<file path="config.mk">
export PLATFORM = asap7
export DESIGN_NAME = kj11_stk_trap_seq_flat
export DESIGN_NICKNAME = d
export VERILOG_FILES = /design/src/rtl/kj11_stk_trap_seq_if.sv /design/src/rtl/kj11_stk_trap_seq.sv /design/src/flat_wrapper.sv
export SDC_FILE = /design/constraint.sdc
export NUM_CORES = 1
export LEC_CHECK = 0
export BUFFER_PORTS_ARGS = -buffer_cell BUFx3_ASAP7_75t_R
export CAP_MARGIN = 20
export CORE_AREA = 1 1 5.5 5.7
export CORNER = BC
export CTS_CLUSTER_SIZE = 8
export DETAILED_ROUTE_END_ITERATION = 10
export DIE_AREA = 0 0 6.5 6.7
export HOLD_SLACK_MARGIN = 2.0
export PLACE_DENSITY = 0.72
export SLEW_MARGIN = 25
export SYNTH_ARGS = -nofsm -noshare
export SYNTH_HDL_FRONTEND = slang
export SYNTH_SLANG_ARGS = --single-unit
</file>
<file path="constraint.sdc">
# times in ps, capacitances in fF
create_clock -name clk -period 140 [get_ports clk]
set_input_delay 7 -clock clk [delete_from_list [all_inputs] [get_ports clk]]
set_output_delay 7 -clock clk [all_outputs]
set_load 10 [all_outputs]
</file>
<file path="src/rtl/kj11_stk_trap_seq_if.sv">
// kj11_stk_trap_seq_if
//   Bundles the stack-limit trap sequencer's signals between the KJ11
//   comparator, the CPU microsequencer and the sequencer itself.
//   master : CPU/KJ11 side; drives init, stk_ref, eovfl, eovfl_stop,
//            instr_end, trap_ack, err_clr and observes the sequencer outputs.
//   slave  : sequencer side; drives ckovf, red_abort, force_sp, sp_value,
//            trap_req, trap_vec, halt_req, err_bits.
interface kj11_stk_trap_seq_if;
   logic        init;
   logic        stk_ref;
   logic        eovfl;
   logic        eovfl_stop;
   logic        instr_end;
   logic        trap_ack;
   logic        err_clr;
   logic        ckovf;
   logic        red_abort;
   logic        force_sp;
   logic [15:0] sp_value;
   logic        trap_req;
   logic [7:0]  trap_vec;
   logic        halt_req;
   logic [1:0]  err_bits;

   modport master (
      output init, stk_ref, eovfl, eovfl_stop, instr_end, trap_ack, err_clr,
      input  ckovf, red_abort, force_sp, sp_value, trap_req, trap_vec,
             halt_req, err_bits
   );

   modport slave (
      input  init, stk_ref, eovfl, eovfl_stop, instr_end, trap_ack, err_clr,
      output ckovf, red_abort, force_sp, sp_value, trap_req, trap_vec,
             halt_req, err_bits
   );
endinterface

</file>
<file path="src/rtl/kj11_stk_trap_seq.sv">
// kj11_stk_trap_seq
//   Stack-overflow trap sequencer downstream of the KJ11 stack-limit
//   comparator. A yellow-zone push defers a trap to VEC until end of
//   instruction; a red-zone push aborts the bus cycle, forces SP to RED_SP
//   and traps. A red push while the red trap is still pending halts the CPU.
// Ports
//   clk      system clock
//   reset_n  asynchronous active-low reset
//   bus      kj11_stk_trap_seq_if.slave (init, stk_ref, eovfl, eovfl_stop,
//            instr_end, trap_ack, err_clr in; ckovf, red_abort, force_sp,
//            sp_value, trap_req, trap_vec, halt_req, err_bits out)
// Build option
//   KJ11_STK_ERR_REG_EN : when defined, err_bits carries sticky red/yellow
//   status for the CPU error register; otherwise err_bits is 0 and err_clr
//   is ignored.
module kj11_stk_trap_seq #(
   parameter logic [7:0]  VEC    = 8'o004,
   parameter logic [15:0] RED_SP = 16'o000004
) (
   input logic               clk,
   input logic               reset_n,
   kj11_stk_trap_seq_if.slave bus
);

   typedef enum logic [2:0] {
      IDLE, YEL_PEND, YEL_TRAP, RED_ABORT, RED_LOADSP, RED_TRAP, HALT
   } state_t;

   state_t state, state_nxt;
   logic   red_hit, yel_hit;

   assign red_hit = bus.stk_ref & bus.eovfl_stop;
   assign yel_hit = bus.stk_ref & bus.eovfl & ~bus.eovfl_stop;

   always_ff @(posedge clk or negedge reset_n) begin
      if (!reset_n) state <= IDLE;
      else          state <= state_nxt;
   end

   // Outputs are pure state decodes, so each one changes only at a clock
   // edge (or immediately on reset); ckovf alone follows stk_ref directly.
   always_comb begin
      state_nxt     = state;
      bus.red_abort = 1'b0;
      bus.force_sp  = 1'b0;
      bus.trap_req  = 1'b0;
      bus.halt_req  = 1'b0;
      bus.ckovf     = 1'b0;
      case (state)
         IDLE: begin
            bus.ckovf = bus.stk_ref;
            if (red_hit)      state_nxt = RED_ABORT;
            else if (yel_hit) state_nxt = YEL_PEND;
         end
         YEL_PEND: begin
            bus.ckovf = bus.stk_ref;
            // Red preempts the deferred yellow trap; extra yellows are dropped.
            if (red_hit)            state_nxt = RED_ABORT;
            else if (bus.instr_end) state_nxt = YEL_TRAP;
         end
         YEL_TRAP: begin
            bus.trap_req = 1'b1;
            // The trap's own pushes can go red, and red beats the ack.
            if (red_hit)           state_nxt = RED_ABORT;
            else if (bus.trap_ack) state_nxt = IDLE;
         end
         RED_ABORT: begin
            bus.red_abort = 1'b1;
            state_nxt     = RED_LOADSP;
         end
         RED_LOADSP: begin
            bus.force_sp = 1'b1;
            state_nxt    = RED_TRAP;
         end
         RED_TRAP: begin
            bus.trap_req = 1'b1;
            // Second red before the ack is a double error.
            if (red_hit)           state_nxt = HALT;
            else if (bus.trap_ack) state_nxt = IDLE;
         end
         HALT: begin
            bus.halt_req = 1'b1;
         end
         default: state_nxt = IDLE;
      endcase
      if (bus.init) state_nxt = IDLE;
   end

   assign bus.trap_vec = bus.trap_req ? VEC : 8'd0;
   assign bus.sp_value = RED_SP;

`ifdef KJ11_STK_ERR_REG_EN
   logic [1:0] err_q;
   logic       red_set, yel_set;

   assign red_set = (state_nxt == RED_ABORT) && (state != RED_ABORT);
   assign yel_set = (state_nxt == YEL_PEND)  && (state != YEL_PEND);

   // Set dominates a same-cycle clear so no event is lost.
   always_ff @(posedge clk or negedge reset_n) begin
      if (!reset_n)      err_q <= 2'b00;
      else if (bus.init) err_q <= 2'b00;
      else               err_q <= (bus.err_clr ? 2'b00 : err_q) | {red_set, yel_set};
   end

   assign bus.err_bits = err_q;
`else
   logic unused_err_clr;
   assign unused_err_clr = bus.err_clr;
   assign bus.err_bits   = 2'b00;
`endif

endmodule

</file>
<file path="src/flat_wrapper.sv">
// flat-port wrapper written by rule: the top's interface ports become plain ports
module kj11_stk_trap_seq_flat 
#(
   parameter logic [7:0]  VEC    = 8'o004,
   parameter logic [15:0] RED_SP = 16'o000004
)
  (clk, reset_n, bus_init, bus_stk_ref, bus_eovfl, bus_eovfl_stop, bus_instr_end, bus_trap_ack, bus_err_clr, bus_ckovf, bus_red_abort, bus_force_sp, bus_sp_value, bus_trap_req, bus_trap_vec, bus_halt_req, bus_err_bits);
  kj11_stk_trap_seq_if bus_i ();
  input logic clk;
  input logic reset_n;
  input wire logic [$bits(bus_i.init)-1:0] bus_init;
  input wire logic [$bits(bus_i.stk_ref)-1:0] bus_stk_ref;
  input wire logic [$bits(bus_i.eovfl)-1:0] bus_eovfl;
  input wire logic [$bits(bus_i.eovfl_stop)-1:0] bus_eovfl_stop;
  input wire logic [$bits(bus_i.instr_end)-1:0] bus_instr_end;
  input wire logic [$bits(bus_i.trap_ack)-1:0] bus_trap_ack;
  input wire logic [$bits(bus_i.err_clr)-1:0] bus_err_clr;
  output wire logic [$bits(bus_i.ckovf)-1:0] bus_ckovf;
  output wire logic [$bits(bus_i.red_abort)-1:0] bus_red_abort;
  output wire logic [$bits(bus_i.force_sp)-1:0] bus_force_sp;
  output wire logic [$bits(bus_i.sp_value)-1:0] bus_sp_value;
  output wire logic [$bits(bus_i.trap_req)-1:0] bus_trap_req;
  output wire logic [$bits(bus_i.trap_vec)-1:0] bus_trap_vec;
  output wire logic [$bits(bus_i.halt_req)-1:0] bus_halt_req;
  output wire logic [$bits(bus_i.err_bits)-1:0] bus_err_bits;
  assign bus_i.init = bus_init;
  assign bus_i.stk_ref = bus_stk_ref;
  assign bus_i.eovfl = bus_eovfl;
  assign bus_i.eovfl_stop = bus_eovfl_stop;
  assign bus_i.instr_end = bus_instr_end;
  assign bus_i.trap_ack = bus_trap_ack;
  assign bus_i.err_clr = bus_err_clr;
  assign bus_ckovf = bus_i.ckovf;
  assign bus_red_abort = bus_i.red_abort;
  assign bus_force_sp = bus_i.force_sp;
  assign bus_sp_value = bus_i.sp_value;
  assign bus_trap_req = bus_i.trap_req;
  assign bus_trap_vec = bus_i.trap_vec;
  assign bus_halt_req = bus_i.halt_req;
  assign bus_err_bits = bus_i.err_bits;
  kj11_stk_trap_seq #(.VEC(VEC), .RED_SP(RED_SP)) u_core (.clk(clk), .reset_n(reset_n), .bus(bus_i));
endmodule
</file>
==> metrics.md, run 1 <==
| Metric | Value |
|---|---|
| Global-route usage over all layers | `4.46%` |
| Period utilisation layout | `109%` |
| Post-Place Setup Slack | `1.71 ps` |
| Total negative slack | `-71.8 ps` |
| Register area share after synthesis | `16.5%` |
| 1st-iter DRT viols | `0` |
| Crit path from | `u_core.state[0]` |
| Crit-path slowest cell | `DFFASRHQNx1` |
| Pins Over Slew Limit | `0` |
| Syn Area/Cell | `0.0983 µm²` |
| First-pass GRT wire length | `246 µm` |
| Mapped cell area | `6.88 µm²` |
| Yosys top cell by area | `BUFx2` |
| Initial DRT Pass Iterations | `1` |
| Vias in the first global route | `614` |
| Port buffer count | `13` |
| Crit Path Class | `register to output pin` |
| Die area | `43.6 µm²` |
| YS warnings | `1` |
| Largest net degree at the start of global routing | `8` |
| Most flops, register | `u_core.state` |
| Routing usage on M4 | `2.24%` |
| Die H | `6.70 µm` |
| CP Buf/Inv Count | `3` |
| Clk slew on worst S/H paths | `7 ps` |
| Reg-to-Reg Start | `u_core.state[0]` |
| Routed via count | `626` |
| Failing checks | `setup timing` |
| # H-tree levels | `1` |
| Total CTS buffers | `3` |
| M3 usage | `7.76%` |
| Post-Route WL | `152 µm` |
| Biggest cell delay along the critical path | `41 ps` |
| Placer Congestion | `0.467` |
| HPWL Detailed | `113 µm` |
| I/O Pins | `40` |
| Initial Utilization | `33.9%` |
| Clk sinks | `3` |
| Final Util | `52.0%` |
| Vias per Instance | `4.57` |
| Crit-path most repeated cell | `BUFx6f` |
| Pwr Density | `26,700 nW/µm²` |
| Seq cells post-synth | `3` |
| Clock tree buffer depth | `2` |
| Crit-path max FO | `5` |
| Largest regs | `u_core.state: 3 flops` |
| # rows | `17` |
| Max reg flops | `3` |
| CTS root buf | `BUFx2` |
| Maximum clock rate | `6.55 GHz` |
| Worst Hold Class | `input port to asynchronous set/reset pin` |
| Die Width | `6.50 µm` |
| Synth top area share | `27.5%` |
| Crit start category | `register` |
| Final Power | `0.282 mW` |
| Status | `finished with violations` |
| Skew-Pair Late Insertion Delay | `25 ps` |
| Minimum clock period | `153 ps` |
| Core Area | `20.3 µm²` |
| Antenna Cells | `0` |
| GR peak layer | `M2` |
| Worst Setup End Kind | `output pin` |
| Leak | `7.17 nW` |
| # nets final | `113` |
| Fin worst setup slack | `-12.6 ps` |
| CTS tree | `done` |
| Peak supply drop | `7.59 mV` |
| GRT overflow | `0` |
| # DRC | `0` |
| Area grow syn2layout | `53.6%` |
| Final setup fails | `8` |
| Cell variety after synth | `21` |
| Wire length per cell | `1.11 µm` |
| Actual slew at the worst max-slew pin | `19.5 ps` |
| DRT antenna net count | `0` |
| Hold Slack | `8.15 ps` |
| Synth top area cells | `BUFx2, DFFASRHQNx1, BUFx6f` |
| Arrival @ worst endpoint | `146 ps` |
| Relative slew slack | `93.9%` |
| Clock skew | `1.25 ps` |
| Crit path max-delay family | `flip-flops` |
| Share of layout cells above drive strength 1 | `50.5%` |
| GRT M2 Usage | `8.50%` |
| Critical path, cell by cell | `BUFx6f, INVx4, OR3x1, NAND2x2, BUFx6f` |
| Syn Inst Count | `70` |
| Max cap viols | `0` |
| Crit path required time | `133 ps` |
| Final hold vios | `0` |
| Unrepaired setup endpoints after global routing | `yes` |
## repair_timing
action,CTS,global route
resized for setup,14,1
setup buffers,9,2
hold buffers,5,0
setup endpoints to repair,5,8
endpoints found under the hold margin,5,0
pin swaps,5,3
## cell usage in the layout (no fill, tap or decap)
cell type and n:
BUFx2 9, AO21x1 4, DFFASRHQNx1 3, OR3x2 1
AND3x1 4, BUFx6f 12, OR3x1 4, OA21x2 4
AND3x2 1, NAND2x2 3, NOR2x1 2, AOI21x1 1
INVx1 1, AOI211x1 1, OA211x2 1, TIELOx1 24
INVx2 1, BUFx3 15, AND2x2 2, OR4x1 1
NAND2x1 2, TIEHIx1 4, INVx4 3
## layout make-up
type | instances | area (µm²)
clock buffers | 4 | 0.292
flip-flops and latches | 3 | 1.14
fillers | 127 | 9.75
inverters | 5 | 0.365
tie cells | 28 | 1.22
repair buffers | 32 | 3.43
well taps | 34 | 0.991
multi-input cells | 31 | 3.13
## path summary, 6_finish.rpt
kind	to	slack, ps	cells after the start
max reg2reg	u_core.state[1]	-10	5
min reg2reg	u_core.state[2]	77	4
min in group clk	u_core.state[2]	10	4
max in group asynchronous	u_core.state[0]	120	4
min	u_core.state[2]	8	4
max	bus_trap_req	-13	5
## cells by family after synthesis
group,after synthesis,share of synthesized area (%)
and+or+nand+nor,20,27.8
buffers and inverters,34,37.5
DFF,3,16.5
other,2,1.27
AOI/OAI and AO/OA,11,16.9
## report_power, final
part / leakage [nW] / switching (mW) / internal, mW
registers: 0.314 / 0.00220 / 0.0274
clock network: 0.174 / 0.0170 / 0.0372
logic: 6.68 / 0.123 / 0.0755
total: 7.17 / 0.142 / 0.140
## cell usage after synthesis
| cell | instances |
|---|---|
| BUFx2 | 26 |
| AND3x1 | 4 |
| AO21x1 | 4 |
| OA21x2 | 4 |
| OR3x1 | 4 |
| BUFx6f | 3 |
| DFFASRHQNx1 | 3 |
| INVx1 | 3 |
| NAND2x1 | 3 |
| AND2x2 | 2 |
| INVx2 | 2 |
| NAND2x2 | 2 |
| NOR2x1 | 2 |
| AND3x2 | 1 |
| AOI211x1 | 1 |
| AOI21x1 | 1 |
| OA211x2 | 1 |
| OR3x2 | 1 |
| OR4x1 | 1 |
| TIEHIx1 | 1 |
| TIELOx1 | 1 |
## layer usage
metal / wire [µm] / vias to the layer above
M7: 0 / -
M6: 0 / 0
M3: 64 / 60
M5: 16 / 0
M1: - / 236
M4: 20 / 19
M2: 50 / 311
## metrics by stage
stage | instance area (µm²) | cells
2_1_floorplan | 8.22 | 96
3_3_place_gp | 8.38 | 117
3_5_place_dp | 8.38 | 117
4_1_cts | 10.4 | 135
5_1_grt | 10.6 | 137
6_report | 10.6 | 137
## worst min-delay path: stages
cell	delay, ps
BUFx2	10
BUFx2	12
BUFx3	11
BUFx2	14
Power figures use the tool's default switching activity.
==> run 2, diff against run 1 <==
--- a/config.mk
+++ b/config.mk
@@ -7,13 +7,13 @@
 export LEC_CHECK = 0
 export BUFFER_PORTS_ARGS = -buffer_cell BUFx3_ASAP7_75t_R
 export CAP_MARGIN = 20
-export CORE_AREA = 1 1 5.5 5.7
+export CORE_AREA = 1 1 5.2 5.4
 export CORNER = BC
 export CTS_CLUSTER_SIZE = 8
 export DETAILED_ROUTE_END_ITERATION = 10
-export DIE_AREA = 0 0 6.5 6.7
+export DIE_AREA = 0 0 6.2 6.4
 export HOLD_SLACK_MARGIN = 2.0
-export PLACE_DENSITY = 0.72
+export PLACE_DENSITY = 0.78
 export SLEW_MARGIN = 25
 export SYNTH_ARGS = -nofsm -noshare
 export SYNTH_HDL_FRONTEND = slang
==> constraint.sdc (replaced) <==
# times in ps, capacitances in fF
create_clock -name clk -period 190 [get_ports clk]
set_input_delay 9.5 -clock clk [delete_from_list [all_inputs] [get_ports clk]]
set_output_delay 9.5 -clock clk [all_outputs]
set_load 10 [all_outputs]
==> run 2 against run 1 <==
Effect of this change: the flow now finishes without violations; count of clock-buffer cells in the layout unchanged; setup slack better by 22 ps; register-to-register slack better by 41 ps; non-clock buffer count down 14; power down 38%; die area down 8.9%; final cell count down 12%; highest routed layer unchanged.
==> metrics.md, run 2 (same netlist as run 1, synthesis figures left out) <==
| Metric | Value |
|---|---|
| Status | `finished clean` |
| Clk slew on worst S/H paths | `7 ps` |
| # rows | `16` |
| # DRC | `0` |
| Reported net switching power | `0.0960 mW` |
| Final hold vios | `0` |
| Clock skew | `1.08 ps` |
| HPWL Detailed | `108 µm` |
| I/O Pins | `40` |
| Total CTS buffers | `3` |
| # nets final | `99` |
| CTS tree | `done` |
| Global-route usage over all layers | `4.13%` |
| Die H | `6.40 µm` |
| Multi-input logic area | `3.08 µm²` |
| Largest net degree at the start of global routing | `11` |
| Fin worst setup slack | `9.26 ps` |
| Placed Area | `7.76 µm²` |
| Port buffer count | `13` |
| Most common cell after layout, fill and taps aside | `TIELOx1` |
| Most frequent cells in the layout | `TIELOx1, BUFx3, BUFx2` |
| Initial DRT Pass Iterations | `2` |
| First-pass GRT wire length | `208 µm` |
| Clk pwr share | `23.0%` |
| M4 WL post-DR | `25 µm` |
| Routed via count | `551` |
| Post-Layout Inst Area | `8.41 µm²` |
| Gate power share | `60.1%` |
| Max cap viols | `0` |
| Largest regs | `u_core.state: 3 flops` |
| Internal | `0.0781 mW` |
| Die Width | `6.20 µm` |
| Leak | `4.08 nW` |
| Maximum clock rate | `5.53 GHz` |
| Sw Share | `55.1%` |
| Critical path, cell by cell | `INVx1, OR3x1, NAND2x1, BUFx3` |
| Crit-path slowest cell | `DFFASRHQNx1` |
| Pwr Density | `20,700 nW/µm²` |
| Worst Setup End Kind | `output pin` |
| Final Power | `0.174 mW` |
| Most flops, register | `u_core.state` |
| Clk sinks | `3` |
| M2 WL | `34 µm` |
| Worst Hold Class | `input port to asynchronous set/reset pin` |
| Wire length per cell | `1.05 µm` |
| Crit Path Class | `register to output pin` |
| Pins Over Slew Limit | `0` |
| Actual slew at the worst max-slew pin | `73.8 ps` |
| CTS root buf | `BUFx2` |
| WL M3 | `48 µm` |
| Minimum clock period | `181 ps` |
| Vias per Instance | `4.55` |
| # H-tree levels | `1` |
| Post-Place Setup Slack | `34.3 ps` |
| Skew-Pair Late Insertion Delay | `25 ps` |
| Peak supply drop | `3.79 mV` |
| Share of layout cells above drive strength 1 | `39.3%` |
| Hold buffer count at CTS | `5` |
| Hold Slack | `10.2 ps` |
| Period utilisation layout | `95.1%` |
| Post-CTS resize count | `0` |
| Max reg flops | `3` |
| FF-to-FF End | `u_core.state[0]` |
| GRT overflow | `0` |
| Die area | `39.7 µm²` |
| Flop pwr share | `16.9%` |
| Core Area | `18.0 µm²` |
| Crit path required time | `181 ps` |
| Area grow syn2layout | `22.2%` |
| Fill cells | `123` |
| Reg-to-Reg Start | `u_core.state[2]` |
| Final setup fails | `0` |
| Depth of the worst register-to-register path | `4` |
| Reg area | `1.14 µm²` |
| 1st-iter DRT viols | `37` |
| DRT antenna net count | `0` |
| Crit start category | `register` |
| Arrival @ worst endpoint | `171 ps` |
| Antenna Cells | `0` |
| Crit-path max FO | `10` |
| Relative slew slack | `76.9%` |
| Setup Fix Bufs, Post-CTS | `0` |
| Total negative slack | `0 ps` |
| Unrepaired setup endpoints after global routing | `no` |
| Placer Congestion | `0.469` |
| Clock tree buffer depth | `2` |
| Post-Route WL | `127 µm` |
| Biggest cell delay along the critical path | `66 ps` |
| Vias in the first global route | `552` |
| Reg-to-reg slack, setup | `31 ps` |
| Initial Utilization | `38.3%` |
## run 2: cell types whose count changed in the layout (fill, tap and decap cells not counted), sizes merged
cell and delta:
BUF -14
## run 2: worst max path at each step
stage,start,to,slack (ps),cells after the start
finish,u_core.state[1],bus_trap_vec[2],9,4
global route,u_core.state[1],bus_trap_req,2,4
CTS,u_core.state[1],bus_trap_req,9,4
detailed placement,u_core.state[2],u_core.state[0],34,4
global placement,u_core.state[2],u_core.state[0],35,4
floorplan,u_core.state[1],bus_trap_vec[2],22,5
## run 2: power groups by stage
stage | logic (mW) | registers, mW | clock network [mW]
after global placement | 0.101 | 0.0294 | 0
final | 0.105 | 0.0294 | 0.0400
after floorplan | 0.114 | 0.0219 | 0
after CTS | 0.104 | 0.0295 | 0.0399
after global routing | 0.107 | 0.0300 | 0.0416
after detailed placement | 0.102 | 0.0297 | 0
## run 2: layout make-up
class / instances / area share, %
clock buffers: 4 / 3.47
inverters: 5 / 2.95
multi-input cells: 31 / 36.6
flip-flops and latches: 3 / 13.5
well taps: 32 / 11.1
tie cells: 28 / 14.6
repair buffers: 18 / 17.9
## run 2: critical path, delay by kind of cell, from the launching register on
| family | cells | cell delay (ps) |
|---|---|---|
| buffers and inverters | 2 | 42 |
| flip-flops | 1 | 66 |
| AND/OR/NAND/NOR | 2 | 35 |
## run 2: metrics by stage
stage | util, % | instances
finish | 46.8 | 121
global route | 46.8 | 121
CTS | 46.8 | 121
detailed placement | 43.2 | 112
global placement | 43.2 | 112
floorplan | - | 96
## run 2: layer usage
layer | GRT usage (%) | part of all wire [%]
M2 | 6.38 | 27
M3 | 6.02 | 38
M4 | 4.20 | 20
M5 | 4.64 | 14
M6 | 0 | 0
M7 | 0 | 0
==> run 3, diff against run 2 <==
==> constraint.sdc (replaced) <==
# times in ps, capacitances in fF
create_clock -name clk -period 230 [get_ports clk]
set_input_delay 11.5 -clock clk [delete_from_list [all_inputs] [get_ports clk]]
set_output_delay 11.5 -clock clk [all_outputs]
set_load 10 [all_outputs]
==> run 3 against run 2 <==
Effect of this change: non-clock buffer count down 1; die area is the same; cell area decreased by 0.87%; critical endpoint unchanged; count of clock-buffer cells in the layout unchanged; sequential power shrank 18%; power down 18%; critical path depth is the same; clock power is 18% lower; via count fell by 3.1%; sequential share of layout area up 0.12 points; combinational power shrank 18%.
==> metrics.md, run 3 (same netlist as run 1, synthesis figures left out) <==
| Metric | Value |
|---|---|
| Reported net switching power | `0.0787 mW` |
| Vias in the first global route | `525` |
| Clock skew | `0.934 ps` |
| Post-CTS resize count | `0` |
| Antenna Cells | `0` |
| Fill cells | `120` |
| Maximum clock rate | `5.54 GHz` |
| Fin worst setup slack | `49.4 ps` |
| Arrival @ worst endpoint | `169 ps` |
| Placed Area | `7.76 µm²` |
| Skew-Pair Late Insertion Delay | `25 ps` |
| Worst Hold Class | `input port to register` |
| # DRC | `0` |
| Final setup fails | `0` |
| HPWL Detailed | `109 µm` |
| Die H | `6.40 µm` |
| # nets final | `98` |
| Fin cells | `120` |
| Crit-path max FO | `10` |
| Post-Layout Inst Area | `8.34 µm²` |
| Setup Fix Bufs, Post-CTS | `0` |
| Placer Congestion | `0.469` |
| # H-tree levels | `1` |
| Clk slew on worst S/H paths | `7 ps` |
| Wire length per cell | `1.03 µm` |
| DRT antenna net count | `0` |
| GRT overflow | `0` |
| Clk pwr share | `22.9%` |
| Initial DRT Pass Iterations | `2` |
| I/O Pins | `40` |
| Most frequent cells in the layout | `TIELOx1, BUFx3, BUFx2` |
| Die area | `39.7 µm²` |
| Pwr Density | `17,100 nW/µm²` |
| Most flops, register | `u_core.state` |
| Largest regs | `u_core.state: 3 flops` |
| Pins Over Slew Limit | `0` |
| Placed cell count | `112` |
| Sw Share | `55.0%` |
| Global-route usage over all layers | `4.12%` |
| CTS tree | `done` |
| 1st-iter DRT viols | `22` |
| Relative slew slack | `77.4%` |
| Port buffer count | `13` |
| Largest net degree at the start of global routing | `11` |
| Unrepaired setup endpoints after global routing | `no` |
| Minimum clock period | `181 ps` |
| Actual slew at the worst max-slew pin | `72.2 ps` |
| Share of layout cells above drive strength 1 | `38.6%` |
| Period utilisation layout | `78.5%` |
| Clk sinks | `3` |
| First-pass GRT wire length | `206 µm` |
| Area grow syn2layout | `21.2%` |
| Crit Path Class | `register to output pin` |
| Max cap viols | `0` |
| Core Area | `18.0 µm²` |
| Peak supply drop | `2.90 mV` |
| Routed via count | `534` |
| Leak | `4.04 nW` |
| Initial Utilization | `38.3%` |
| Max reg flops | `3` |
| Crit start category | `register` |
| Most common cell after layout, fill and taps aside | `TIELOx1` |
| # rows | `16` |
| Final hold vios | `0` |
| Post-Place Setup Slack | `73.7 ps` |
| Crit path required time | `219 ps` |
| Total CTS buffers | `3` |
| Total negative slack | `0 ps` |
| Clock tree buffer depth | `2` |
| Internal | `0.0642 mW` |
| Status | `finished clean` |
| Worst Setup End Kind | `output pin` |
| Vias per Instance | `4.45` |
| Gate power share | `60.2%` |
| Flop pwr share | `16.9%` |
| CTS root buf | `BUFx2` |
| Post-Route WL | `124 µm` |
| Die Width | `6.20 µm` |
==> run 3: worst max-delay path, cell delays in order (launching register included) <==
cell	delay [ps]
DFFASRHQNx1	66
INVx1	19
OR3x1	24
NAND2x1	10
BUFx3	22
==> run 3: power groups by stage <==
stage	registers (mW)	logic, mW	clock network [mW]
6_report	0.0242	0.0860	0.0327
4_1_cts	0.0244	0.0857	0.0328
5_1_grt	0.0248	0.0884	0.0342
3_5_place_dp	0.0246	0.0841	0
3_3_place_gp	0.0243	0.0838	0
2_1_floorplan	0.0181	0.0945	0
==> run 3: what timing repair did <==
item / 4_1_cts / 5_1_grt
endpoints found under the setup margin: 0 / 0
hold buffers: 4 / 0
hold endpoints to repair: 4 / 0
==> run 3: stage by stage <==
step / utilization, % / power [mW] / hold slack, ps
2_1_floorplan: - / 0.113 / -5.40
3_3_place_gp: 43.2 / 0.108 / 4.46
3_5_place_dp: 43.2 / 0.109 / 4.49
4_1_cts: 46.4 / 0.143 / 3.68
5_1_grt: 46.4 / 0.147 / 4.09
6_report: 46.4 / 0.143 / 3.85
==> run 3: metal layers <==
layer	global-route usage, %	wire [µm]	share of wire, %
M3	5.78	46	37
M7	0	0	0
M5	4.54	18	15
M2	7.00	35	28
M4	3.86	24	19
M6	0	0	0
==> run 3: final timing paths <==
path | startpoint | end | slack, ps | depth (start not counted)
worst max-delay path | u_core.state[1] | bus_trap_vec[2] | 49 | 4
worst min-delay path | bus_init | u_core.state[1] | 4 | 3
worst max register to register | u_core.state[2] | u_core.state[0] | 73 | 4
worst min register to register | u_core.state[2] | u_core.state[2] | 76 | 2
max in group asynchronous | reset_n | u_core.state[0] | 205 | 4
min in group asynchronous | reset_n | u_core.state[2] | 13 | 4
==> run 3: cell type report <==
class / instances / area [µm²] / share of cell area [%]
sequential: 3 / 1.14 / 13.6
clock buffer: 4 / 0.292 / 3.50
multi-input combinational: 31 / 3.08 / 36.9
timing repair buffer: 17 / 1.43 / 17.1
inverter: 5 / 0.248 / 2.97
tie: 28 / 1.22 / 14.7
tap: 32 / 0.933 / 11.2
